==> src/rtl/dram_page_ctrl_fsm.sv <==
// rtl/dram_page_ctrl_fsm.sv - open-page DRAM command sequencer
// Tracks the open row per bank, issues PRE/ACT only on page miss, column bursts with in-row wrap, PREA/REF refresh.
module dram_page_ctrl_fsm #(
  parameter int NUMBER_OF_BANKS = 8,
  parameter int NUMBER_OF_ROWS  = 128,
  parameter int NUMBER_OF_COLS  = 8,
  parameter int BURST_LEN       = 4,
  parameter int TRP             = 2,
  parameter int TRCD            = 2,
  parameter int TRFC            = 8,
  localparam int BW = $clog2(NUMBER_OF_BANKS),
  localparam int RW = $clog2(NUMBER_OF_ROWS),
  localparam int CW = $clog2(NUMBER_OF_COLS)
) (
  input  logic          clk,
  input  logic          rst_b,
  input  logic          addr_val,
  input  logic          rw,
  input  logic [BW-1:0] bank_id,
  input  logic [RW-1:0] row_id,
  input  logic [CW-1:0] col_id,
  input  logic          refresh_flag,
  input  logic          cmd_ack,
  output logic          addr_ack,
  output logic          cmd_req,
  output logic [2:0]    cmd,
  output logic [BW-1:0] cmd_bank,
  output logic [RW-1:0] cmd_row,
  output logic [CW-1:0] cmd_col,
  output logic          busy,
  output logic          refresh_done
);
  localparam int TMAX = (TRFC > TRP) ? ((TRFC > TRCD) ? TRFC : TRCD) : ((TRP > TRCD) ? TRP : TRCD);
  localparam int WW   = $clog2(TMAX) + 1;
  localparam int KW   = $clog2(BURST_LEN) + 1;

  localparam logic [2:0] CMD_NOP  = 3'd0;
  localparam logic [2:0] CMD_ACT  = 3'd1;
  localparam logic [2:0] CMD_RD   = 3'd2;
  localparam logic [2:0] CMD_WR   = 3'd3;
  localparam logic [2:0] CMD_PRE  = 3'd4;
  localparam logic [2:0] CMD_PREA = 3'd5;
  localparam logic [2:0] CMD_REF  = 3'd6;

  typedef enum logic [3:0] {
    S_IDLE, S_PRE, S_PRE_WAIT, S_ACT, S_ACT_WAIT, S_COL,
    S_REF_PREA, S_PREA_WAIT, S_REF_CMD, S_REF_WAIT
  } state_t;

  state_t                      state_q, state_d;
  logic [WW-1:0]               wait_q, wait_d;
  logic [KW-1:0]               beat_q, beat_d;
  logic                        rw_q, rw_d;
  logic [BW-1:0]               bank_q, bank_d;
  logic [RW-1:0]               row_q, row_d;
  logic [CW-1:0]               col_q, col_d;
  logic [NUMBER_OF_BANKS-1:0]  open_valid_q, open_valid_d;
  logic [RW-1:0]               open_row_q [NUMBER_OF_BANKS];
  logic [RW-1:0]               open_row_d [NUMBER_OF_BANKS];
  logic                        refresh_pend_q, refresh_pend_d;
  logic                        addr_ack_q, addr_ack_d;
  logic                        cmd_req_q, cmd_req_d;
  logic [2:0]                  cmd_q, cmd_d;
  logic [BW-1:0]               cmd_bank_q, cmd_bank_d;
  logic [RW-1:0]               cmd_row_q, cmd_row_d;
  logic [CW-1:0]               cmd_col_q, cmd_col_d;
  logic                        busy_q, busy_d;
  logic                        refresh_done_q, refresh_done_d;
  logic                        ack, refresh_req, capture;

  assign ack         = cmd_req_q & cmd_ack;
  assign refresh_req = refresh_pend_q | refresh_flag;

  always_ff @(posedge clk or negedge rst_b) begin
    if (!rst_b) begin
      state_q        <= S_IDLE;
      wait_q         <= '0;
      beat_q         <= '0;
      rw_q           <= 1'b0;
      bank_q         <= '0;
      row_q          <= '0;
      col_q          <= '0;
      open_valid_q   <= '0;
      for (int i = 0; i < NUMBER_OF_BANKS; i++) open_row_q[i] <= '0;
      refresh_pend_q <= 1'b0;
      addr_ack_q     <= 1'b0;
      cmd_req_q      <= 1'b0;
      cmd_q          <= CMD_NOP;
      cmd_bank_q     <= '0;
      cmd_row_q      <= '0;
      cmd_col_q      <= '0;
      busy_q         <= 1'b0;
      refresh_done_q <= 1'b0;
    end else begin
      state_q        <= state_d;
      wait_q         <= wait_d;
      beat_q         <= beat_d;
      rw_q           <= rw_d;
      bank_q         <= bank_d;
      row_q          <= row_d;
      col_q          <= col_d;
      open_valid_q   <= open_valid_d;
      open_row_q     <= open_row_d;
      refresh_pend_q <= refresh_pend_d;
      addr_ack_q     <= addr_ack_d;
      cmd_req_q      <= cmd_req_d;
      cmd_q          <= cmd_d;
      cmd_bank_q     <= cmd_bank_d;
      cmd_row_q      <= cmd_row_d;
      cmd_col_q      <= cmd_col_d;
      busy_q         <= busy_d;
      refresh_done_q <= refresh_done_d;
    end
  end

  always_comb begin
    state_d        = state_q;
    wait_d         = wait_q;
    beat_d         = beat_q;
    rw_d           = rw_q;
    bank_d         = bank_q;
    row_d          = row_q;
    col_d          = col_q;
    open_valid_d   = open_valid_q;
    open_row_d     = open_row_q;
    refresh_pend_d = refresh_pend_q | refresh_flag;
    capture        = 1'b0;
    case (state_q)
      S_IDLE: begin
        if (refresh_req) begin
          state_d = (|open_valid_q) ? S_REF_PREA : S_REF_CMD;
        end else if (addr_val) begin
          capture = 1'b1;
          rw_d    = rw;
          bank_d  = bank_id;
          row_d   = row_id;
          col_d   = col_id;
          beat_d  = '0;
          if (open_valid_q[bank_id]) state_d = (open_row_q[bank_id] == row_id) ? S_COL : S_PRE;
          else                       state_d = S_ACT;
        end
      end
      S_PRE: if (ack) begin
        open_valid_d[bank_q] = 1'b0;
        wait_d               = WW'(TRP - 1);
        state_d              = S_PRE_WAIT;
      end
      S_ACT: if (ack) begin
        open_valid_d[bank_q] = 1'b1;
        open_row_d[bank_q]   = row_q;
        wait_d               = WW'(TRCD - 1);
        state_d              = S_ACT_WAIT;
      end
      S_COL: if (ack) begin
        // Column wraps inside the row by natural CW-bit overflow.
        col_d = col_q + CW'(1);
        if (beat_q == KW'(BURST_LEN - 1)) state_d = S_IDLE;
        else                              beat_d  = beat_q + KW'(1);
      end
      S_REF_PREA: if (ack) begin
        open_valid_d = '0;
        wait_d       = WW'(TRP - 1);
        state_d      = S_PREA_WAIT;
      end
      S_REF_CMD: if (ack) begin
        refresh_pend_d = refresh_flag;
        wait_d         = WW'(TRFC - 1);
        state_d        = S_REF_WAIT;
      end
      S_PRE_WAIT, S_ACT_WAIT, S_PREA_WAIT, S_REF_WAIT: begin
        if (wait_q == '0) begin
          case (state_q)
            S_PRE_WAIT:  state_d = S_ACT;
            S_ACT_WAIT:  state_d = S_COL;
            S_PREA_WAIT: state_d = S_REF_CMD;
            default:     state_d = S_IDLE;
          endcase
        end else begin
          wait_d = wait_q - WW'(1);
        end
      end
      default: state_d = S_IDLE;
    endcase
  end

  // A command is held until acked; the ack cycle drops cmd_req so every command sees a low gap.
  always_comb begin
    cmd_req_d      = 1'b0;
    cmd_d          = CMD_NOP;
    cmd_bank_d     = '0;
    cmd_row_d      = '0;
    cmd_col_d      = '0;
    addr_ack_d     = capture;
    busy_d         = (state_d != S_IDLE);
    refresh_done_d = (state_q == S_REF_WAIT) && (state_d == S_IDLE);
    if (!ack) begin
      case (state_q)
        S_PRE:      begin cmd_req_d = 1'b1; cmd_d = CMD_PRE; cmd_bank_d = bank_q; end
        S_ACT:      begin cmd_req_d = 1'b1; cmd_d = CMD_ACT; cmd_bank_d = bank_q; cmd_row_d = row_q; end
        S_COL:      begin
          cmd_req_d  = 1'b1;
          cmd_d      = rw_q ? CMD_WR : CMD_RD;
          cmd_bank_d = bank_q;
          cmd_col_d  = col_q;
        end
        S_REF_PREA: begin cmd_req_d = 1'b1; cmd_d = CMD_PREA; end
        S_REF_CMD:  begin cmd_req_d = 1'b1; cmd_d = CMD_REF; end
        default:    ;
      endcase
    end
  end

  assign addr_ack     = addr_ack_q;
  assign cmd_req      = cmd_req_q;
  assign cmd          = cmd_q;
  assign cmd_bank     = cmd_bank_q;
  assign cmd_row      = cmd_row_q;
  assign cmd_col      = cmd_col_q;
  assign busy         = busy_q;
  assign refresh_done = refresh_done_q;
endmodule
==> config.mk <==
export PLATFORM = asap7
export DESIGN_NAME = dram_page_ctrl_fsm
export DESIGN_NICKNAME = d
export VERILOG_FILES = /design/src/rtl/dram_page_ctrl_fsm.sv
export SDC_FILE = /design/constraint.sdc
export NUM_CORES = 1
export LEC_CHECK = 0
export ABC_CLOCK_PERIOD_IN_PS = 345
export BUFFER_PORTS_ARGS = -buffer_cell BUFx3_ASAP7_75t_R
export CAP_MARGIN = 20
export CELL_PAD_IN_SITES_DETAIL_PLACEMENT = 1
export CELL_PAD_IN_SITES_GLOBAL_PLACEMENT = 1
export CORE_MARGIN = 1.5
export CORE_UTILIZATION = 50
export CORNER = TC
export DETAILED_ROUTE_END_ITERATION = 10
export PLACE_DENSITY_LB_ADDON = 0.1
export SETUP_SLACK_MARGIN = 40.0
export SYNTH_ARGS = -nofsm -noshare
export SYNTH_HDL_FRONTEND = slang
export SYNTH_SLANG_ARGS = --single-unit
==> constraint.sdc <==
# times in ps, capacitances in fF
create_clock -name clk -period 345 [get_ports clk]
set_input_delay 51.75 -clock clk [delete_from_list [all_inputs] [get_ports clk]]
set_output_delay 51.75 -clock clk [all_outputs]
set_load 10 [all_outputs]
## After elaboration in Yosys (flattened, before gate mapping)

Cells that the tools add are included.

- Add/subtract/negate cells: 3
- Equality and inequality tests: 21
- Reductions and logical operators: 21
- Bitwise logic cells: 8
- $lt $le $gt $ge: 6
- Mux-type cells: 57

Operators with widths:

| cell | count |
|---|---|
| 56-bit bitwise mux | 1 |
| 4-bit 2-to-1 mux | 13 |
| 3-bit 2-to-1 mux | 14 |
| 7-bit 2-to-1 mux | 5 |
| 4-bit case mux with 7 select lines | 1 |
| 8-bit 2-to-1 mux | 3 |
| 4-bit case mux with 3 select lines | 2 |
| 8-bit case mux with 3 select lines | 1 |
| 7-bit binary-select mux with 3-bit select | 1 |
| 7-bit demux with 3-bit select | 1 |
| 2-bit != test (second input constant) | 9 |
| 4-bit by 3-bit == test with 1-bit output (second input constant) | 4 |
| 3-bit case mux with 5 select lines | 1 |
| 4-bit logical NOT | 3 |
| 3-bit case mux with 2 select lines | 2 |
| 4-bit AND reduction | 3 |
| 1-bit 2-to-1 mux | 10 |
| 8-bit AND | 1 |
| 4-bit by 2-bit == test with 1-bit output (second input constant) | 2 |
| 4-bit == test (second input constant) | 2 |
| 4-bit greater-or-equal comparator (second input constant) | 2 |
| 3-bit by 4-bit less-than comparator with 1-bit output (second input constant) | 2 |
| 3-bit NOT with 4-bit output | 2 |
| 8-bit NOT | 1 |
| other kinds (25) | 30 |

- Output and inout bits: 20
- Input port bits: 19
- Bits in registers: 110
- Logic and storage cells: 141

## Longest topological paths before layout

Gate-level depths: netlist of the first run.

- Depth in word-level cells: 12
- Mapped depth: 11
- Gate-level depth less buffers: 7

## Least setup slack after synthesis of the first run

Ideal clock, no wire load.

- Path type: register -> register
- Start: register state_q[3]
- End: register open_valid_q[6]
- Setup time: 28.1 ps
- Cell stages (with the launch flop): 7
- Path buffers: 1
- Clock period less this slack: 308.1 ps
- Data arrival time: 280.0 ps
- Required time: 316.9 ps
- Setup slack: 36.9 ps
- Cell sequence: DFFASRHQNx1 INVx1 OR4x2 AO21x1 BUFx3 OA21x2 OAI22x1

- Word-level cells in the longest chain between the ends: 3
- Elaborated cells between the ends (all ways): 9
- Those cells by class: 6 x eq/ne; 1 x mux; 2 x reduce/logical

RTL lines:

| what | RTL line | source |
|---|---|---|
| from (decl) | 50 | `state_t state_q, state_d;` |
| from (signal assigned) | 95 | `state_q <= state_d;` |
| 4-bit by 1-bit == test with 1-bit output, or another cell as far along | 128 | `case (state_q)` |
| 2-bit != test (no line) / 3-bit nonzero test (equally long branches) | - |  |
| 4-bit AND reduction (no line) | - |  |
| to (signal assigned) | 102 | `open_valid_q <= open_valid_d;` |
| to (decl) | 57 | `logic [NUMBER_OF_BANKS-1:0] open_valid_q, open_valid_d;` |

Several ways; a longest one is shown, not always the timed one.
A chain may end at the register's enable or synchronous reset.

## Worst setup path in the final report of the first run

- Start: register state_q[3]
- End: register refresh_done_q (netlist: refresh_done)

- Word-level cells in the longest chain between the ends: 6
- Elaborated cells between the ends (all ways): 24
- Those cells by class: 9 x eq/ne; 11 x mux; 4 x reduce/logical

RTL lines:

| what | RTL line | source |
|---|---|---|
| 4-bit by 3-bit == test with 1-bit output / 4-bit by 2-bit == test with 1-bit output (equally long branches) | 128, 172 |  |
| 4-bit case mux with 3 select lines | 172 | `case (state_q)` |
| 4-bit 2-to-1 mux | 171 | `if (wait_q == '0) begin` |
| 4-bit case mux with 7 select lines | 128 |  |
| 4-bit logical NOT | 195 | `refresh_done_d = (state_q == S_REF_WAIT) && (state_d == S_IDLE);` |
| 1-bit logical AND * | 195 |  |
| named net refresh_done_d | 68 | `logic refresh_done_q, refresh_done_d;` |
| to (signal assigned) | 112 | `refresh_done_q <= refresh_done_d;` |
| to (decl) | 68 |  |

The timed path passes the listed nets; every way through them passes the cells marked *.

==> results of run 1 <==
-- synthesized netlist by cell type, types with 7 or more instances --
cell type	instances
DFFASRHQNx1	110
INVx1	67
NAND2x1	60
AOI21x1	45
OA21x2	41
AND2x2	33
AND3x1	32
OA211x2	31
NOR2x1	30
AO21x1	27
OR3x1	20
BUFx2	14
BUFx3	11
XNOR2x2	10
OAI22x1	8
AND4x1	7
OR4x1	7
-- metal layers --
layer,up-vias,track usage,share of wire
M1,2280,-,-
M2,3582,0.223,0.39
M3,346,0.180,0.50
M4,44,0.0181,0.081
M5,0,0.0198,0.023
M6,0,0,0
M7,-,0,0
-- worst min-delay path by stage --
stage,startpoint,end,slack [ps],cells after the start
4_1_cts,row_id[2],row_q[2]$_DFFE_PN0P_,0.04,2
3_3_place_gp,open_row_q[50]$_DFFE_PN0P_,open_row_q[50]$_DFFE_PN0P_,58,1
2_1_floorplan,rst_b,addr_ack$_DFF_PN0_,31,0
6_report,rst_b,row_q[5]$_DFFE_PN0P_,9,2
5_1_grt,rst_b,row_q[2]$_DFFE_PN0P_,7,2
3_5_place_dp,open_row_q[52]$_DFFE_PN0P_,open_row_q[52]$_DFFE_PN0P_,59,1
-- power by group through the flow --
stage          sequential (mW)  combinational (mW)  clock [mW]
4_1_cts                  0.439               0.570       0.199
5_1_grt                  0.440               0.656       0.210
2_1_floorplan            0.439               0.469           0
6_report                 0.437               0.630       0.197
3_5_place_dp             0.460               0.534           0
3_3_place_gp             0.457               0.526           0
-- timing repair --
item,CTS,global route
cloned,1,0
setup endpoints to repair,55,35
gates resized for setup,6,14
pin swaps,5,10
endpoints found under the hold margin,7,3
setup buffers,10,17
hold buffers,7,3
-- sequential cells by signal, summed over array words and instances (netlist names) --
signal,cells
wait_q,4
addr_ack,1
beat_q,3
row_q,7
refresh_pend_q,1
rw_q,1
bank_q,3
open_valid_q,8
open_row_q,56
cmd_req,1
busy,1
cmd_row,7
cmd_bank,3
cmd,3
refresh_done,1
cmd_col,3
col_q,3
state_q,4
-- kinds of logic (layout without fill, tap and decap cells) --
logic type	after synthesis	in the layout
other	1	110
flip-flops	110	110
buffers and inverters	103	179
AO/OA/AOI/OAI	169	169
XOR/XNOR	10	10
AND/OR/NAND/NOR	210	211
-- final cells by class --
| type | instances | area (µm²) |
|---|---|---|
| fillers | 1237 | 67.9 |
| flip-flops and latches | 110 | 41.7 |
| multi-input cells | 390 | 40.6 |
| repair buffers | 93 | 8.66 |
| tie cells | 110 | 4.81 |
| inverters | 71 | 3.21 |
| well taps | 96 | 2.80 |
| clock buffers | 11 | 1.20 |
| clock inverters | 4 | 0.569 |
-- metrics by stage --
stage / util / hold slack [ps] / setup slack (ps) / cell area, µm²
2_1_floorplan: - / 30.6 / 36.9 / 92.7
3_3_place_gp: 0.570 / 57.6 / 26.7 / 97.7
3_5_place_dp: 0.570 / 58.5 / 22.5 / 97.7
4_1_cts: 0.590 / 0.0357 / 34.1 / 101
5_1_grt: 0.604 / 6.81 / 36.1 / 104
6_report: 0.604 / 8.96 / 45.2 / 104
-- worst max-delay path, delay by kind of cell, from the launching register on --
| family | cells | cell delay [ps] |
|---|---|---|
| buffers and inverters | 1 | 34 |
| flip-flops | 1 | 80 |
| AND/OR/NAND/NOR | 6 | 170 |
==> summary.txt, run 1 <==
Drt
  – Vias: 6252
  – Vias per std cell: 7.06
  – Router iterations before antenna repair: 4
  – Routed length on M2: 778 µm
  – Post-Route WL: 1.98 mm
  – Routed wire per std cell: 2.24 µm
  – Wire length on M3: 995 µm
  – Antenna-violating nets left: 0
  – DRT iter0 DRCs: 147
  – DR DRC count: 0
  – M4 routed WL: 160 µm

Setup path
  – Setup crit end: refresh_done$_DFF_PN0_
  – R2R setup slack: 45 ps
  – CP most frequent cell: AND3x4
  – Startpoint types: flop
  – Reg-to-reg startpoint: state_q[3]$_DFF_PN0_
  – Slowest-stage cell, CP: DFFASRHQNx1
  – Worst r2r path cells: 7
  – Crit path DAT: 353 ps
  – Worst path cell trace: BUFx3 > AND4x2 > AND3x4 > NAND2x2 > AND3x4 > AND5x1 > AND2x2
  – Reg-to-reg endpoint: refresh_done$_DFF_PN0_
  – Crit path max fanout: 5
  – CP peak stage delay: 80 ps
  – Setup CP Type: reg -> reg
  – CP Data Required Time: 398 ps
  – Critical path origin: state_q[3]$_DFF_PN0_
  – Critical path capture point type: flop

STA
  – Final Skew: 5.07 ps
  – Final number of setup-violating endpoints: 0
  – RSZ-0062 raised after global routing: true
  – Worst slew margin: 0.488
  – Worst-Margin Slew: 164 ps
  – Hold Vio Cnt, Final: 0
  – Final min period: 300 ps
  – Final setup TNS: 0 ps
  – Peak Freq: 3340 MHz
  – Max Slew Vio Count: 0
  – Fin crit share: 0.869

Pwr
  – Int Power: 0.741 mW
  – Clock network power share: 0.156
  – Sw power: 0.523 mW
  – Total Power Consumption: 1.26 mW
  – Maximum VDD drop: 4040 µV
  – Sw Share: 0.414
  – Leak: 81.6 nW
  – Combinational share of power: 0.499
  – Power per cell area: 12200 nW/µm²
  – Sequential share of power: 0.346

Synth
  – Area of the mapped netlist: 87.9 µm²
  – Top cell type by total area after synthesis: DFFASRHQNx1
  – Largest family of logic cells by synthesized area: simple AND/OR/NAND/NOR gates
  – Ys async rst share: 1.00
  – Simple-gate area share of the yosys netlist: 0.220
  – Synth cell types: 39
  – Xor and xnor fraction of the mapped netlist area: 0.0182
  – Synthesized-area fraction occupied by adder cells: 0
  – Main synth FF type: DFFASRHQNx1
  – Syn Area/Cell: 0.146 µm²
  – Yosys warning total: 1
  – Post-synthesis compound-gate area fraction: 0.217
  – Share of the synthesized area in the top cell type: 0.474
  – Main area contributors after synthesis: DFFASRHQNx1 47%, AOI21x1 6.0%, NAND2x1 6.0%, OA21x2 4.8%, OA211x2 4.1%
  – Register area share after synthesis: 0.474
  – Seq cells post-synth: 110
  – Syn Inst Count: 603

Cells and area
  – Most frequent cells in the layout: 110 x DFFASRHQNx1, 110 x TIEHIx1, 70 x BUFx3
  – Ant. Diodes: 0
  – Final #Nets: 804
  – Final Non-Filler Cells: 885
  – Share of layout cells above drive strength 1: 0.321
  – P&R area growth vs syn: 17.7%

Clocking
  – Sink Count: 110
  – # H-tree levels: 3
  – CTS Buffer Depth: 2
  – CTS Buf Count: 9
  – Clk slew on worst S/H paths: 31 ps
  – CTS tree: built
  – Worst-Skew Late Latency: 68 ps
  – Clk root buf: BUFx4

Floorplan
  – Core Area: 171 µm²
  – Die Wd: 16.3 µm
  – IO Pins: 39
  – Initial Utilization: 0.513
  – DIE AREA: 264 µm²
  – Num rows: 48
  – Die Ht: 16.3 µm

Global routing
  – Total grt overflow: 0
  – Gr usage total: 0.0904
  – First-pass GRT wire length: 3.06 mm
  – Pin count of the biggest net entering global routing: 46
  – Vias in the first global route: 5736

Place
  – Routability Congestion: 0.547
  – DP HPWL: 1.47 mm
  – IO buf count: 38
  – Placed Instances: 832

Run status
  – Status: completed

Run
  – Max-cap viol count: 0

Hold path
  – Hold Path Class: in -> async
No activity file was read; power rests on OpenSTA's default activity.
==> run 2, diff against run 1 <==
--- a/config.mk
+++ b/config.mk
@@ -13,8 +13,9 @@
 export CORE_MARGIN = 1.5
 export CORE_UTILIZATION = 50
 export CORNER = TC
+export CTS_CLUSTER_SIZE = 10
 export DETAILED_ROUTE_END_ITERATION = 10
-export PLACE_DENSITY_LB_ADDON = 0.1
+export PLACE_DENSITY = 0.78
 export SETUP_SLACK_MARGIN = 40.0
 export SYNTH_ARGS = -nofsm -noshare
 export SYNTH_HDL_FRONTEND = slang
==> run 2 against run 1 <==
  * Final cell count fell by 1.1%
  * Non-clock buffer count decreased by 12
  * Combinational power fell by 8.3%
  * Global-route usage grew 0.39 points
  * Clock power increased by 7%
  * Final area is 1.3% lower
  * Via count grew 0.21%
  * Utilization down 0.79 points
==> summary.txt, run 2 (synthesis results as in run 1) <==
Run status
  – Status: completed

STA
  – Worst-Margin Slew: 145 ps (-18.9 ps)
  – Fin crit share: 0.907 (+0.0376)
  – Final min period: 313 ps (+13.0 ps)
  – Peak Freq: 3200 MHz (-4.2%)
  – Hold Vio Cnt, Final: 0 (unchanged)
  – RSZ-0062 raised after global routing: true
  – Max Slew Vio Count: 0 (unchanged)
  – Final setup TNS: 0 ps (unchanged)
  – Worst slew margin: 0.547 (+0.0590)
  – Final Skew: 5.69 ps (+0.620 ps)
  – Final number of setup-violating endpoints: 0 (unchanged)

Clocking
  – CTS Buffer Depth: 2 (unchanged)
  – CTS tree: built
  – Clk root buf: BUFx4
  – Worst-Skew Late Latency: 70 ps (+2 ps)
  – CTS Buf Count: 9 (unchanged)
  – # H-tree levels: 3 (unchanged)
  – Clk slew on worst S/H paths: 33 ps (about the same)
  – Sink Count: 110 (unchanged)

Drt
  – Routed wire per std cell: 2.36 µm (+5.5%)
  – DR DRC count: 0 (unchanged)
  – Vias: 6265 (+0.21%)
  – Post-Route WL: 2.07 mm (+4.3%)
  – Antenna-violating nets left: 0 (unchanged)
  – DRT iter0 DRCs: 155 (+5.4%)
  – Router iterations before antenna repair: 2 (-2)
  – Vias per std cell: 7.16 (+1.4%)

Cells and area
  – Fillcell total: 1272 (+2.8%)
  – Max FFs per register: 56 (unchanged)
  – Most flop-heavy register: open_row_q
  – Ant. Diodes: 0 (unchanged)
  – Final Util: 0.596 (-0.00791)
  – Largest registers: open_row_q: 56 flops, open_valid_q: 8 flops
  – Share of layout cells above drive strength 1: 0.313 (-0.00744)
  – P&R area growth vs syn: 16.2%
  – Fin area: 102 µm² (-1.3%)
  – Most frequent cells in the layout: 110 x DFFASRHQNx1, 110 x TIEHIx1, 66 x INVx1
  – Final #Nets: 793 (-1.4%)

Floorplan
  – IO Pins: 39 (unchanged)
  – Core Area: 171 µm² (unchanged)
  – DIE AREA: 264 µm² (unchanged)
  – Die Wd: 16.3 µm (unchanged)
  – Initial Utilization: 0.513 (unchanged)
  – Num rows: 48 (unchanged)
  – Die Ht: 16.3 µm (unchanged)

Pwr
  – Clock network power share: 0.172 (+0.016)
  – Combinational share of power: 0.470 (-0.029)
  – Power per cell area: 12100 nW/µm² (-1.2%)
  – Int Power: 0.715 mW (-3.5%)
  – Sequential share of power: 0.359 (+0.013)
  – Maximum VDD drop: 4700 µV (+16%)
  – Leak: 79.3 nW (-2.9%)
  – Sw power: 0.517 mW (-1.1%)
  – Sw Share: 0.420 (+0.00597)

Place
  – Routability Congestion: 0.561 (+2.4%)
  – Placement Cell Area: 97.7 µm² (about the same)
  – DP HPWL: 1.49 mm (+1.3%)
  – IO buf count: 38 (unchanged)

Setup path
  – Critical path capture point type: flop
  – Reg-to-reg endpoint: refresh_done$_DFF_PN0_
  – Setup CP Type: reg -> reg
  – Setup crit end: refresh_done$_DFF_PN0_
  – Crit path max fanout: 4 (-1)
  – Reg-to-reg startpoint: state_q[0]$_DFF_PN0_
  – CP Data Required Time: 402 ps (+4 ps)
  – Startpoint types: flop
  – R2R setup slack: 32 ps (-13 ps)
  – Worst r2r path cells: 8 (+1)
  – Crit path DAT: 370 ps (+17 ps)
  – Critical path origin: state_q[0]$_DFF_PN0_

Global routing
  – Vias in the first global route: 5695 (-0.71%)
  – Pin count of the biggest net entering global routing: 50 (+8.7%)
  – First-pass GRT wire length: 3.15 mm (+3.0%)
  – Gr usage total: 0.0943 (+0.00392)
  – Total grt overflow: 0 (unchanged)

Hold path
  – Hold Path Class: in -> async

Run
  – Max-cap viol count: 0 (unchanged)
run 2: cell count changes in the layout (fill, tap and decap cells not counted), moves of 2 or more:
cell,previous run,this run
OR3x1,20,16
OR2x6,2,0
BUFx3,70,60
BUFx6f,10,6
AND3x4,2,0
OR3x2,0,4
run 2: per-layer routing:
metal / up-vias / wire (µm) / global-route usage
M7: - / 0 / 0
M6: 0 / 0 / 0
M5: 0 / 35 / 0.0156
M4: 25 / 163 / 0.0213
M3: 356 / 1040 / 0.192
M2: 3624 / 830 / 0.229
M1: 2260 / - / -
run 2: layout make-up:
class	count	area, µm²	area share
multi-input cells	391	40.3	0.395
flip-flops and latches	110	41.7	0.408
tie cells	110	4.81	0.0471
clock buffers	11	1.33	0.0130
repair buffers	81	7.35	0.0719
clock inverters	5	0.671	0.00656
inverters	71	3.21	0.0314
well taps	96	2.80	0.0274
run 2: how the worst min path moves through the flow:
stage / slack, ps / from / to / cells after the start
after floorplan: 31 / rst_b / addr_ack$_DFF_PN0_ / 0
after global placement: 58 / open_row_q[52]$_DFFE_PN0P_ / open_row_q[52]$_DFFE_PN0P_ / 1
after detailed placement: 58 / open_row_q[40]$_DFFE_PN0P_ / open_row_q[40]$_DFFE_PN0P_ / 1
after CTS: 0.1 / row_id[0] / row_q[0]$_DFFE_PN0P_ / 2
after global routing: 8 / row_id[6] / row_q[6]$_DFFE_PN0P_ / 3
final: 12 / rst_b / open_row_q[23]$_DFFE_PN0P_ / 3
run 2: repair_timing:
item	in CTS	in global routing
setup endpoints to repair	50	57
setup buffers	8	4
pin swaps	5	4
cloned	2	0
gates resized for setup	4	8
hold buffers	11	1
hold endpoints to repair	31	1
run 2: critical path: stages, from the launching register on:
cell	delay, ps
DFFASRHQNx1	80
BUFx3	33
NAND2x1	17
OR3x1	27
AO22x1	27
OA21x2	22
AND3x1	31
AND5x1	42
AND2x2	21
run 2: stage by stage:
stage / worst slack, ps / hold slack, ps / cells / power [mW]
3_5_place_dp: 22.7 / 58.0 / 833 / 0.999
6_report: 32.2 / 11.9 / 875 / 1.23
2_1_floorplan: 36.9 / 30.6 / 712 / 0.908
5_1_grt: 26.9 / 8.34 / 875 / 1.27
3_3_place_gp: 24.0 / 57.9 / 833 / 0.988
4_1_cts: 38.1 / 0.147 / 870 / 1.22
run 2: power by group through the flow:
stage	combinational, mW	clock (mW)	sequential [mW]
6_report	0.578	0.211	0.442
5_1_grt	0.600	0.224	0.446
4_1_cts	0.567	0.213	0.442
3_5_place_dp	0.545	0	0.455
3_3_place_gp	0.536	0	0.452
2_1_floorplan	0.469	0	0.439
==> run 3, diff against run 2 <==
==> config.mk (replaced) <==
export PLATFORM = asap7
export DESIGN_NAME = dram_page_ctrl_fsm
export DESIGN_NICKNAME = d
export VERILOG_FILES = /design/src/rtl/dram_page_ctrl_fsm.sv
export SDC_FILE = /design/constraint.sdc
export NUM_CORES = 1
export LEC_CHECK = 0
export ABC_CLOCK_PERIOD_IN_PS = 340
export BUFFER_PORTS_ARGS = -buffer_cell BUFx3_ASAP7_75t_R
export CAP_MARGIN = 20
export CELL_PAD_IN_SITES_DETAIL_PLACEMENT = 1
export CELL_PAD_IN_SITES_GLOBAL_PLACEMENT = 2
export CORE_MARGIN = 1.5
export CORE_UTILIZATION = 42
export CORNER = TC
export CTS_CLUSTER_SIZE = 10
export DETAILED_ROUTE_END_ITERATION = 10
export PLACE_DENSITY = 0.77
export SETUP_SLACK_MARGIN = 40.0
export SYNTH_ARGS = -nofsm -noshare
export SYNTH_HDL_FRONTEND = slang
export SYNTH_SLANG_ARGS = --single-unit
==> constraint.sdc (replaced) <==
# times in ps, capacitances in fF
create_clock -name clk -period 340 [get_ports clk]
set_input_delay 51 -clock clk [delete_from_list [all_inputs] [get_ports clk]]
set_output_delay 51 -clock clk [all_outputs]
set_load 10 [all_outputs]
==> run 3 against run 2 <==
  * Power increased by 4.0%
  * Highest routed layer unchanged
  * Utilization decreased by 9.5 points
  * Die area increased by 15%
  * Final cell count increased by 2.3%
  * Routed wire length decreased by 1.5%
  * Hold slack got worse by 6.9 ps
==> summary.txt, run 3 (synthesis results as in run 1) <==
Run status
  – Status: completed

Setup path
  – Startpoint types: flop
  – Setup CP Type: reg -> reg
  – R2R setup slack: 37 ps (+5 ps)
  – Crit path max fanout: 7 (+3)
  – Critical path capture point type: flop
  – CP Data Required Time: 391 ps (-10 ps)
  – Crit path DAT: 354 ps (-16 ps)

Global routing
  – First-pass GRT wire length: 3.18 mm (+0.76%)
  – Pin count of the biggest net entering global routing: 40 (-20%)
  – Total grt overflow: 0 (unchanged)
  – Gr usage total: 0.0817 (-0.0126)
  – Vias in the first global route: 5862 (+2.9%)

Clocking
  – Clk slew on worst S/H paths: 31 ps (about the same)
  – Worst-Skew Late Latency: 70 ps (about the same)
  – # H-tree levels: 3 (unchanged)
  – Clk root buf: BUFx4
  – Sink Count: 110 (unchanged)
  – CTS Buffer Depth: 2 (unchanged)
  – CTS Buf Count: 9 (unchanged)
  – CTS tree: built

STA
  – RSZ-0062 raised after global routing: true
  – Fin crit share: 0.890 (-0.0163)
  – Final Skew: 5.77 ps (+0.0835 ps)
  – WHS: 4.98 ps (-6.94 ps)
  – Final number of setup-violating endpoints: 0 (unchanged)
  – Max Slew Vio Count: 0 (unchanged)
  – Worst slew margin: 0.542 (-0.00437)
  – Peak Freq: 3300 MHz (+3.3%)
  – Worst-Margin Slew: 146 ps (+1.40 ps)
  – Final min period: 303 ps (-10.1 ps)
  – Final setup TNS: 0 ps (unchanged)
  – Hold Vio Cnt, Final: 0 (unchanged)

Drt
  – Vias: 6222 (-0.69%)
  – DR DRC count: 0 (unchanged)
  – M4 routed WL: 100 µm (-39%)
  – Post-Route WL: 2.04 mm (-1.5%)
  – Routed length on M2: 852 µm (+2.7%)
  – DRT iter0 DRCs: 184 (+19%)
  – Wire length on M3: 1.03 mm (-1.1%)
  – Routed wire per std cell: 2.27 µm (-3.7%)
  – Top Metal Used: M5
  – Antenna-violating nets left: 0 (unchanged)
  – Vias per std cell: 6.95 (-2.9%)
  – Router iterations before antenna repair: 4 (+2)

Floorplan
  – Core Area: 206 µm² (+20%)
  – IO Pins: 39 (unchanged)
  – DIE AREA: 305 µm² (+15%)
  – Die Ht: 17.5 µm (+7.4%)
  – Initial Utilization: 0.426 (-0.0867)
  – Num rows: 53 (+10%)
  – Die Wd: 17.5 µm (+7.4%)

Hold path
  – Hold Path Class: in -> async

Place
  – Routability Congestion: 0.560 (-0.12%)
  – DP HPWL: 1.53 mm (+2.7%)
  – IO buf count: 38 (unchanged)

Cells and area
  – Ant. Diodes: 0 (unchanged)
  – Most flop-heavy register: open_row_q
  – Share of layout cells above drive strength 1: 0.323 (+0.00997)
  – Final #Nets: 803 (+1.3%)
  – Largest registers: open_row_q: 56 flops, open_valid_q: 8 flops
  – Final Util: 0.501 (-0.0951)
  – Most frequent cells in the layout: 110 x DFFASRHQNx1, 110 x TIEHIx1, 74 x BUFx3
  – Max FFs per register: 56 (unchanged)
  – P&R area growth vs syn: 17.5%

Pwr
  – Int Power: 0.753 mW (+5.3%)
  – Combinational share of power: 0.493 (+0.023)
  – Clock network power share: 0.162 (-0.010)
  – Sw Share: 0.413 (-0.00705)
  – Sw power: 0.529 mW (+2.3%)
  – Power per cell area: 12400 nW/µm² (+2.9%)
  – Sequential share of power: 0.345 (-0.014)
  – Leak: 81.1 nW (+2.3%)
  – Maximum VDD drop: 4120 µV (-12%)

Run
  – Max-cap viol count: 0 (unchanged)
## run 3: cell count changes in the layout (fill, tap and decap cells not counted), moves of 3 or more
cell    previous run  this run
BUFx3             60        74
OR3x2              4         1
OR3x1             16        19
NOR2x1            32        29
## run 3: routing by layer
layer  vias up  global-route usage
M7           -                   0
M6           0                   0
M5           0              0.0226
M4          48              0.0123
M3         242               0.167
M2        3653               0.196
M1        2279                   -
## run 3: final timing paths
path	depth (start not counted)	end	startpoint
max reg2reg	8	refresh_done$_DFF_PN0_	state_q[1]$_DFF_PN0_
max in group asynchronous	3	state_q[0]$_DFF_PN0_	rst_b
max	8	refresh_done$_DFF_PN0_	state_q[1]$_DFF_PN0_
min in group clk	3	row_q[6]$_DFFE_PN0P_	row_id[6]
min reg2reg	1	open_row_q[50]$_DFFE_PN0P_	open_row_q[50]$_DFFE_PN0P_
min	2	col_q[2]$_DFFE_PN0P_	rst_b
## run 3: power by group through the flow
stage / logic (mW) / clock network, mW / registers (mW)
2_1_floorplan: 0.476 / 0 / 0.446
3_3_place_gp: 0.563 / 0 / 0.456
3_5_place_dp: 0.569 / 0 / 0.458
4_1_cts: 0.592 / 0.210 / 0.444
5_1_grt: 0.658 / 0.220 / 0.447
6_report: 0.632 / 0.207 / 0.442
## run 3: critical path, stage by stage (launching register included)
cell and delay, ps:
DFFASRHQNx1 73, BUFx6f 28, XNOR2x2 35, AND3x1 18
OA31x2 27, AOI221x1 18, OA21x2 26, AND5x1 37
AND2x2 21
## run 3: cell type report
type | instances | area (µm²)
tie | 110 | 4.81
inverter | 71 | 3.24
tap | 106 | 3.09
clock inverter | 4 | 0.365
fill | 1411 | 103
sequential | 110 | 41.7
timing repair buffer | 92 | 8.34
multi-input combinational | 390 | 40.4
clock buffer | 12 | 1.34
## run 3: through the flow
step / power, mW / setup slack (ps) / instance area (µm²) / std cells
detailed placement: 1.03 / 15.9 / 98.3 / 845
global route: 1.32 / 32.9 / 103 / 895
CTS: 1.25 / 36.4 / 102 / 878
finish: 1.28 / 37.3 / 103 / 895
floorplan: 0.921 / 31.9 / 92.8 / 712
global placement: 1.02 / 14.3 / 98.3 / 845
## run 3: timing repair
action,in CTS,in global routing
setup endpoints to repair,41,29
endpoints found under the hold margin,42,1
pin swaps,3,6
setup buffers,8,15
hold buffers,9,1
resized for setup,5,7
gates cloned,0,1
